===== src/rtl/reply_serializer.sv =====
// rtl/reply_serializer.sv - frames one tagged reply request as header, length, payload bytes on the host byte interface
module reply_serializer #(
  parameter int MAX_BYTES = 8
) (
  input  logic                   clk,
  input  logic                   reset,
  input  logic                   req_valid,
  output logic                   req_ready,
  input  logic [7:0]             req_tag,
  input  logic [3:0]             req_len,
  input  logic [8*MAX_BYTES-1:0] req_data,
  output logic                   reply_rdy,
  output logic [7:0]             reply,
  input  logic                   reply_ack,
  output logic                   reply_end,
  output logic                   len_err,
  output logic [7:0]             frames_sent
);

  typedef enum logic [1:0] {IDLE, HDR, LEN, PAY} state_t;

  localparam logic [3:0] MAX_L = 4'(MAX_BYTES);

  state_t                 state_q, state_d;
  logic [3:0]             len_q, len_d;
  logic [3:0]             idx_q, idx_d;
  logic [8*MAX_BYTES-1:0] data_q, data_d;
  logic [7:0]             reply_d, frames_d;
  logic                   rdy_d, end_d, ready_d, err_d;
  logic                   advance, done;

  function automatic logic [7:0] pick(input logic [8*MAX_BYTES-1:0] d, input logic [3:0] i);
    return d[8*int'(i) +: 8];
  endfunction

  // A byte only moves when the host acks a byte that is actually on offer.
  assign advance = reply_rdy & reply_ack;

  always_comb begin
    state_d  = state_q;
    len_d    = len_q;
    idx_d    = idx_q;
    data_d   = data_q;
    reply_d  = reply;
    frames_d = frames_sent;
    rdy_d    = reply_rdy;
    end_d    = reply_end;
    ready_d  = req_ready;
    err_d    = len_err;
    done     = 1'b0;

    case (state_q)
      IDLE: begin
        if (req_valid) begin
          state_d = HDR;
          len_d   = (req_len > MAX_L) ? MAX_L : req_len;
          data_d  = req_data;
          err_d   = len_err | (req_len > MAX_L);
          reply_d = req_tag;
          rdy_d   = 1'b1;
          end_d   = 1'b0;
          ready_d = 1'b0;
        end
      end
      HDR: begin
        if (advance) begin
          state_d = LEN;
          reply_d = {4'd0, len_q};
          end_d   = (len_q == 4'd0);
        end
      end
      LEN: begin
        if (advance) begin
          if (len_q == 4'd0) begin
            done = 1'b1;
          end else begin
            state_d = PAY;
            idx_d   = 4'd0;
            reply_d = pick(data_q, 4'd0);
            end_d   = (len_q == 4'd1);
          end
        end
      end
      PAY: begin
        if (advance) begin
          if (idx_q == len_q - 4'd1) begin
            done = 1'b1;
          end else begin
            idx_d   = idx_q + 4'd1;
            reply_d = pick(data_q, idx_q + 4'd1);
            end_d   = (idx_q + 4'd2 == len_q);
          end
        end
      end
      default: state_d = IDLE;
    endcase

    // Completion leaves one idle cycle with reply_rdy low before any next header.
    if (done) begin
      state_d  = IDLE;
      rdy_d    = 1'b0;
      end_d    = 1'b0;
      reply_d  = 8'd0;
      ready_d  = 1'b1;
      frames_d = frames_sent + 8'd1;
    end
  end

  always_ff @(posedge clk or posedge reset) begin
    if (reset) begin
      state_q     <= IDLE;
      len_q       <= 4'd0;
      idx_q       <= 4'd0;
      data_q      <= '0;
      reply       <= 8'd0;
      frames_sent <= 8'd0;
      reply_rdy   <= 1'b0;
      reply_end   <= 1'b0;
      req_ready   <= 1'b1;
      len_err     <= 1'b0;
    end else begin
      state_q     <= state_d;
      len_q       <= len_d;
      idx_q       <= idx_d;
      data_q      <= data_d;
      reply       <= reply_d;
      frames_sent <= frames_d;
      reply_rdy   <= rdy_d;
      reply_end   <= end_d;
      req_ready   <= ready_d;
      len_err     <= err_d;
    end
  end

endmodule


===== config.mk =====
export PLATFORM = ihp-sg13g2
export DESIGN_NAME = reply_serializer
export DESIGN_NICKNAME = d
export VERILOG_FILES = /design/src/rtl/reply_serializer.sv
export SDC_FILE = /design/constraint.sdc
export NUM_CORES = 1
export LEC_CHECK = 0
export BUFFER_PORTS_ARGS = -buffer_cell sg13g2_buf_2
export CAP_MARGIN = 15
export CORE_MARGIN = 25
export CORE_UTILIZATION = 27
export CTS_CLUSTER_DIAMETER = 60
export DETAILED_ROUTE_END_ITERATION = 12
export SLEW_MARGIN = 40
export SYNTH_ARGS = -nofsm -noshare
export SYNTH_HDL_FRONTEND = slang
export SYNTH_SLANG_ARGS = --single-unit

===== constraint.sdc =====
create_clock -name clk -period 3.2 [get_ports clk]
set_input_delay 0.32 -clock clk [delete_from_list [all_inputs] [get_ports clk]]
set_output_delay 0.32 -clock clk [all_outputs]
set_load 0.005 [all_outputs]

### Word-level counts from Yosys, hierarchy flattened

Cells that the tools add are included.

* register bits: 94
* bits in latches: 0
* memory bits (writable): 0
* ROM bits: 0
* output and inout port bits: 20
* logic and storage cells: 83
* memories: 0

* add/subtract/negate cells: 4
* $mul: 0
* div/mod/pow operators: 0
* $lt $le $gt $ge: 1
* equal/unequal tests: 16
* shift operators: 1
* mux-type cells: 38
* bitwise logic cells: 2
* reduce and logical (&&, ||, !) cells: 11

Operators with widths (count)
* $shiftx A64 B8 Y8: 1
* $mux W8: 7
* $pmux W8 S4: 1
* $mux W4: 5
* $ne A3 B3 Y1 const B: 6
* $mux W1: 16
* $mux W2: 5
* $reduce_and A5 Y1: 2
* $add A8 B1 Y8 const B: 1
* $eq A4 B4 Y1: 2
* $ne A2 B2 Y1 const B: 4
* $pmux W4 S2: 1
* $pmux W2 S3: 1
* $reduce_and A6 Y1: 1
* $reduce_bool A2 Y1: 3
* $add A4 B1 Y4 const B: 1
* $add A4 B2 Y4 const B: 1
* $eq A2 B2 Y1 const B: 2
* $eq A4 B1 Y1 const B: 1
* $gt A4 B4 Y1 const B: 1
* $logic_not A4 Y1: 1
* $pmux W1 S4: 1
* $reduce_and A2 Y1: 2
* $reduce_bool A4 Y1: 1
* other kinds (6): 6

### Depth between registers and ports, before layout

Gate-level depths: netlist of run 1.

* word-level depth: 7
* depth in mapped cells: 9
* gate-level depth less buffers: 6

### Worst setup path before layout of run 1

Ideal clock, no wire load.

* path type: reg2reg
* start point: register idx_q[1]
* end point: register frames_sent[3]
* library setup time: 0.123 ns
* data arrival time: 1.128 ns
* required time: 3.077 ns
* setup slack: 1.949 ns
* stages on the path, launching flop included: 9
* clock period less this slack: 1.251 ns
* cell sequence: dfrbpq_1 > buf_8 > xor2_1 > mux2_2 > nand2b_1 > o21ai_1 > buf_8 > nand4_1 > xnor2_1

* longest elaborated chain between the ends: 4

Ends and longest elaborated chain
* start: declaration: RTL line 26 `logic [3:0] idx_q, idx_d;`
* start signal: assignment: RTL line 124 `idx_q <= idx_d;`
* $eq A4 B4 Y1: RTL line 86 `if (idx_q == len_q - 4'd1) begin`
* $mux W1: RTL line 86
* $mux W1: RTL line 85 `if (advance) begin`
* $pmux W1 S2: RTL line 52 `case (state_q)`
* end signal: assignment: RTL line 127 `frames_sent <= frames_d;`
* end: declaration: RTL line 17 `output logic [7:0] frames_sent`

No other way between the ends.
A chain may end at the register's enable or synchronous reset.

### Worst setup path after layout of run 1

* start point: register idx_q[0]
* end point: register reply[4]

* longest elaborated chain between the ends: 6
* elaborated cells on any way between the ends: 17

Ends and longest elaborated chain
* $add A4 B1 Y4 / $eq A4 B4 Y1 (equally long branches): RTL line 90, 86
* $shiftx A64 B8 Y8 / $mux W1 (equally long branches): RTL line 33, 86
* $mux W8 / $mux W1 (equally long branches): RTL line 86, 85
* $mux W8 / $pmux W1 S2 (equally long branches): RTL line 85, 52
* $pmux W8 S4 / $ne A3 B3 Y1 (equally long branches)
* $mux W8 / $reduce_and A6 Y1 (equally long branches)
* end signal: assignment: RTL line 126 `reply <= reply_d;`
* end: declaration: RTL line 13 `output logic [7:0] reply,`

Several ways; a longest one is shown, not always the timed one. The select of a mux whose other input is x is not followed.

==> impl_metrics.csv, run 1 <==
group,metric,value,unit
outcome,status,"complete, but fails checks",
outcome,violations,"fanout limit",
detailed_routing,wl_per_cell,36.64,um
floorplan,fp.dieW,226.5,um
sta,fanout_violations,1,
yosys,ys_seq_area_share,54.77,%
detailed_routing,wl_metal4,317,um
global_route,grt_use_total,5.068,%
worst_setup_path,crit_fanout,8,
detailed_routing,wirelength,19.31,mm
yosys,syn_area_per_cell,21.45,sq um
detailed_routing,ant_nets,0,
global_route,grt_antenna_before_repair,0,
sta,max_freq,602.9,MHz
worst_setup_path,worstSetupPathType,"register to register",
yosys,synthesis.area,8408,sq um
detailed_routing,drc_errors,0,
pwr,peakVddDrop,4.803,mV
detailed_routing,top_layer,"Metal4",
floorplan,design.core.area,30550,sq um
cts,cts_buffer_depth,2,
sta,final_hold_viol_count,0,
cells_and_area,antennaDiodeCount,0,
cells_and_area,area_delta_synth_final,19.49,%
sta,finalCritPeriodShare,51.84,%
detailed_routing,drtPass1Iterations,4,
detailed_routing,vias_per_cell,6.474,
worst_setup_path,end_kind,"register",
placement,place_area,9286,sq um
pwr,power.density,494.3,nW/um^2
cts,cts_tree,"done",
floorplan,io_pins,100,
detailed_routing,drtIter0Drc,183,
cts,insertion_delay,0.30,ns
yosys,syn_nets,472,
cts,cts_resized,0,
cts,cts_hold_buf,0,
placement,place.gp.congestion,0.5396,
cts,clkTransAtPathRegs,0.03,ns
sta,fin_skew,0.009562,ns
detailed_routing,wl_metal2,9.940,mm
global_route,grt_pass1_vias,3755,
detailed_routing,via_count,3412,
yosys,ys_types,29,
cts,root_buffer,"buf_8",
worst_hold_path,worstHoldPathCells,2,
floorplan,nWellTaps,0,
yosys,postSynthCellCount,392,
worst_hold_path,whs_endpoint,"data_q[16]",
worst_hold_path,hold_start,"req_data[16]",
sta,fin_crit,1.659,ns
cells_and_area,fin_area,10050,sq um
sta,slew_headroom,88.95,%
worst_setup_path,critPathRequiredTime,3.38,ns
global_route,grt_pass1_wl,28.48,mm
floorplan,rows,46,
placement,portBuffers,99,
worst_setup_path,cp_cell_sequence,"buf_1 -> buf_1 -> mux2_1 -> a22oi_1 -> a21oi_1 -> o21ai_1 -> a21oi_1 -> mux2_1",
pwr,power_leakage,1348,nW
worst_setup_path,r2r_slack,1.54,ns
global_route,grt_start_max_net_pins,17,
detailed_routing,metal3WireLength,9.051,mm
worst_setup_path,cp_slowest_stage_delay,0.28,ns
cts,htree_levels,4,
worst_setup_path,crit_arrival,1.83,ns
floorplan,die_h,226.5,um
yosys,yosysWarnings,1,
placement,dp_hpwl,15.76,mm
worst_hold_path,hp-class,"input pin to register",
global_route,overflow,0,
floorplan,die-area,51290,sq um
sta,worst_pin_slew,0.2771,ns
worst_setup_path,worstReg2RegStart,"idx_q[0]",
worst_setup_path,r2r_cells,8,
yosys,synth.ff_latch_count,94,
sta,rsz0062_at_grt,"false",
worst_setup_path,crit_start,"idx_q[0]",
cells_and_area,finalNetCount,607,
sta,setup_viol,0,
floorplan,start_util,27.52,%
run,drv_cap,0,
worst_setup_path,cp_slowest_cell,"dfrbpq_1",
cts,cts_buffers,17,
cts,cts_sinks,94,
yosys,ys.flop_type,"dfrbpq_1",
sta,finalMaxSlewViolations,0,
worst_setup_path,r2r-end,"reply[4]",
sta,fin_setup_tns,0,ns
worst_setup_path,critPathLaunchType,"register",
cells_and_area,drive_above_1_share,22.77,%
cts,post-cts-setup-buffer-count,0,
## worst max path at each step
stage | to | slack, ns | cells past startpoint
3_5_place_dp | reply[4] | 1.58 | 8
5_1_grt | reply[4] | 1.39 | 8
4_1_cts | reply[4] | 1.53 | 8
3_3_place_gp | reply[6] | 1.63 | 8
2_1_floorplan | data_q[0] | 1.05 | 1
6_report | reply[4] | 1.54 | 8
## layer usage
layer / vias to the layer above / track usage [%]
Metal3: 59 / 8.607
Metal5: - / 0
Metal1: 1769 / -
Metal4: 0 / 0.04270
Metal2: 1584 / 11.96
## flip-flops by register name, indices dropped and copies added (netlist names)
signal       flops
data_q          64
frames_sent      8
reply            8
idx_q            4
len_q            4
state_q          2
len_err          1
reply_end        1
reply_rdy        1
req_ready        1
## placed cells by master, fill, tap and decap left out, types with 4 or more instances in the layout
cell	synthesis	final
a21oi_1	24	24
a221oi_1	9	9
a22oi_1	21	21
and2_1	5	5
buf_1	10	46
buf_16	0	16
buf_2	9	99
dfrbpq_1	94	94
inv_1	5	7
mux2_1	97	97
nand2_1	15	15
nand2b_1	10	10
nand3_1	4	4
nand4_1	4	4
nor2_1	21	21
nor2b_1	6	6
o21ai_1	21	21
xnor2_1	7	7
## Yosys cell counts (3+ instances only)
cell type  instances  area share (%)
nor2b_1            6            0.65
nand3_1            4            0.43
a221oi_1           9             1.6
dfrbpq_1          94              55
a21oi_1           24             2.6
buf_8              6             1.7
nand4_1            4            0.52
buf_4              4            0.69
nand2b_1          10             1.1
o21ai_1           21             2.3
nor4_1             3            0.39
a21o_1             3            0.45
xnor2_1            7             1.2
nand2_1           15             1.3
and2_1             5            0.54
buf_1             10            0.86
buf_2              9            0.97
xor2_1             3            0.52
mux2_1            97              21
a22oi_1           21             2.7
inv_1              5            0.32
nor2_1            21             1.8
## logic make-up (layout without fill, tap and decap cells)
| logic type | after synthesis | after routing | synth area share, % |
|---|---|---|---|
| muxes | 99 | 99 | 21.41 |
| DFF | 94 | 94 | 54.77 |
| AOI/OAI and AO/OA | 79 | 79 | 9.745 |
| and+or+nand+nor | 76 | 76 | 7.813 |
| buffers and inverters | 34 | 169 | 4.532 |
| xor gates and xnor gates | 10 | 10 | 1.727 |
## power breakdown
| part | internal [mW] | switching (mW) |
|---|---|---|
| logic | 0.693 | 0.594 |
| clock network | 0.749 | 0.348 |
| registers | 2.32 | 0.257 |
## critical path: cells and delay by family (launching register included)
family / cells / cell delay (ns)
muxes: 2 / 0.34
AOI/OAI and AO/OA: 4 / 0.48
DFF: 1 / 0.28
buffers and inverters: 2 / 0.44
## cell type report
| cell class | count | area [sq um] |
|---|---|---|
| fillers | 1945 | 20500 |
| multi-input cells | 264 | 3422 |
| clock buffers | 17 | 749.3 |
| clock inverters | 2 | 10.89 |
| flip-flops and latches | 94 | 4605 |
| repair buffers | 145 | 1232 |
| inverters | 5 | 27.22 |
## through the flow
step / power (mW) / setup WS [ns] / hold WS [ns] / utilization, % / std cells
final: 4.966 / 1.541 / 0.2103 / 32.89 / 527
after global routing: 5.204 / 1.391 / 0.1657 / 32.89 / 527
after CTS: 4.990 / 1.534 / 0.1854 / 32.89 / 527
after detailed placement: 3.870 / 1.577 / 0.2808 / 30.40 / 508
after global placement: 3.837 / 1.628 / 0.2717 / 30.40 / 508
after floorplan: 3.514 / 1.051 / 0.2680 / - / 392
Power figures use the tool's default switching activity.
==> run 2: changes to the inputs <==
- clock period: 3.2 -> 1.5 ns (I/O delays scaled with it)
==> run 2 against run 1 <==
Against the previous run: the flow still finishes with violations (fanout limit); worst setup slack worse by 1.5 ns; critical path depth fell by 1; flip-flop and latch count unchanged; cell count grew 2.1%; via count fell by 1.3%; utilization rose by 0.75 points; clock skew is 0.0067 ns lower; maximum frequency rose by 16%; combinational power up 120%; clock power is 110% higher; largest cell class unchanged; non-clock buffer count rose by 11; sequential share of layout area is 0.95 points lower.
==> impl_metrics.csv, run 2 (synthesis results as in run 1) <==
group,metric,value,unit
sta,rsz0062_at_grt,"true",
outcome,violations,"fanout limit",
detailed_routing,vias_per_cell,6.258,
cts,root_buffer,"buf_8",
detailed_routing,ant_nets,0,
floorplan,die-area,51290,sq um
cts,insertion_delay,0.30,ns
cts,cts_buffers,17,
cells_and_area,antennaDiodeCount,0,
pwr,peakVddDrop,13.28,mV
worst_setup_path,critPathLaunchType,"register",
worst_setup_path,path_buf_inv,1,
floorplan,nWellTaps,0,
detailed_routing,wirelength,18.96,mm
worst_setup_path,cp_slowest_cell,"dfrbpq_2",
cells_and_area,regMostFlops,"data_q",
cells_and_area,largest_reg_flops,64,
worst_setup_path,end_kind,"register",
pwr,power_leakage,1336,nW
sta,finalCritPeriodShare,95.41,%
worst_setup_path,crit_fanout,7,
cts,htree_levels,4,
detailed_routing,drc_errors,0,
placement,place.gp.congestion,0.5301,
pwr,power.density,1039,nW/um^2
floorplan,design.core.area,30550,sq um
sta,fanout_violations,1,
worst_hold_path,hold_start,"req_data[19]",
floorplan,io_pins,100,
placement,dpl.cell_count,513,
cts,cts_buffer_depth,2,
floorplan,fp.dieW,226.5,um
cts,cts_hold_buf,0,
worst_setup_path,worstReg2RegStart,"len_q[1]",
global_route,grt_antenna_before_repair,0,
cells_and_area,finalNetCount,618,
sta,setup_viol,0,
global_route,grt_start_max_net_pins,17,
floorplan,rows,46,
worst_setup_path,cp_cell_sequence,"xor2_1 -> mux2_2 -> nand2b_1 -> o21ai_1 -> buf_2 -> nand4_1 -> xnor2_1",
detailed_routing,via_count,3367,
worst_setup_path,crit_start,"len_q[1]",
outcome,status,"complete, but fails checks",
cells_and_area,drive_above_1_share,26.95,%
detailed_routing,drtPass1Iterations,4,
placement,portBuffers,99,
cts,clkTransAtPathRegs,0.03,ns
sta,worst_pin_slew,0.2607,ns
global_route,grt_pass1_wl,27.71,mm
global_route,grt_pass1_vias,3680,
cells_and_area,area_delta_synth_final,22.20,%
run,drv_cap,0,
sta,final_hold_viol_count,0,
worst_hold_path,hp-class,"input pin to register",
worst_setup_path,critPathRequiredTime,1.68,ns
global_route,overflow,0,
sta,slew_headroom,89.60,%
worst_setup_path,worstSetupPathType,"register to register",
sta,timing.final.ws_setup,0.06881,ns
cells_and_area,finalNonFillerCells,538,
cells_and_area,nFillCells,1944,
sta,max_freq,698.7,MHz
cts,cts_tree,"done",
cells_and_area,most-common-layout-cells,"buf_2 (106), mux2_1 (97), dfrbpq_1 (90)",
sta,fin_crit,1.431,ns
floorplan,die_h,226.5,um
floorplan,start_util,27.52,%
cts,cts_sinks,94,
worst_setup_path,crit_arrival,1.61,ns
cells_and_area,top_regs,"data_q (64), frames_sent (8), reply (8)",
cells_and_area,final_common_cell,"buf_2",
detailed_routing,wl_per_cell,35.24,um
global_route,grt_use_total,4.972,%
sta,finalMaxSlewViolations,0,
detailed_routing,drtIter0Drc,180,
worst_setup_path,cpLargestDelayFamily,"XOR/XNOR gates",
placement,place_ws,-0.01527,ns
placement,dp_hpwl,15.43,mm
sta,fin_skew,0.002901,ns
worst_setup_path,cp_slowest_stage_delay,0.22,ns
[run 2: changes by cell type in the layout (fill, tap and decap cells not counted), moves of 3 or more]
cell / before / now
dfrbpq_2: 0 / 4
buf_1: 46 / 42
buf_8: 1 / 6
dfrbpq_1: 94 / 90
buf_2: 99 / 106
buf_4: 0 / 3
[run 2: stage by stage]
stage	instance area (sq um)	setup TNS [ns]	util [%]	hold WS (ns)	total power, mW
after detailed placement	9431	-0.01840	30.87	0.2709	8.283
after global routing	10270	-0.002694	33.64	0.01237	11.20
final	10270	0	33.64	0.04192	10.68
after CTS	10190	0	33.37	0.01423	10.67
after floorplan	8410	0	-	0.2589	7.485
after global placement	9431	0	30.87	0.2793	8.205
[run 2: worst paths after layout]
kind                                        to  slack [ns]  cells past startpoint
worst min register to register  frames_sent[7]        0.28                      1
worst max-delay path            frames_sent[7]        0.07                      7
min in group asynchronous       frames_sent[3]        0.27                      3
worst max register to register  frames_sent[7]        0.07                      7
max in group asynchronous           data_q[39]        0.80                      4
worst min-delay path                data_q[19]        0.04                      2
[run 2: report_power, final]
group,internal (mW),switching [mW],total [mW]
clock network,1.60,0.735,2.33
logic,1.55,1.34,2.89
registers,4.97,0.489,5.45
total,8.11,2.56,10.7
[run 2: per-layer routing]
| layer | vias to the layer above | GRT usage (%) | wire, um |
|---|---|---|---|
| Metal5 | - | 0 | 2 |
| Metal4 | 2 | 0 | 233 |
| Metal3 | 56 | 8.267 | 8667 |
| Metal2 | 1527 | 12.00 | 10060 |
| Metal1 | 1782 | - | - |
[run 2: cell type report]
| class | instances | area, sq um | area share (%) |
|---|---|---|---|
| multi-input cells | 264 | 3444 | 33.52 |
| inverters | 5 | 30.84 | 0.3002 |
| repair buffers | 156 | 1428 | 13.90 |
| clock inverters | 2 | 10.89 | 0.1060 |
| flip-flops and latches | 94 | 4612 | 44.89 |
| clock buffers | 17 | 749.3 | 7.293 |
[run 2: repair_timing]
action,in CTS,in global routing
setup endpoints to repair,2,14
pin swaps,0,5
resized for setup,1,13
setup buffers,0,6
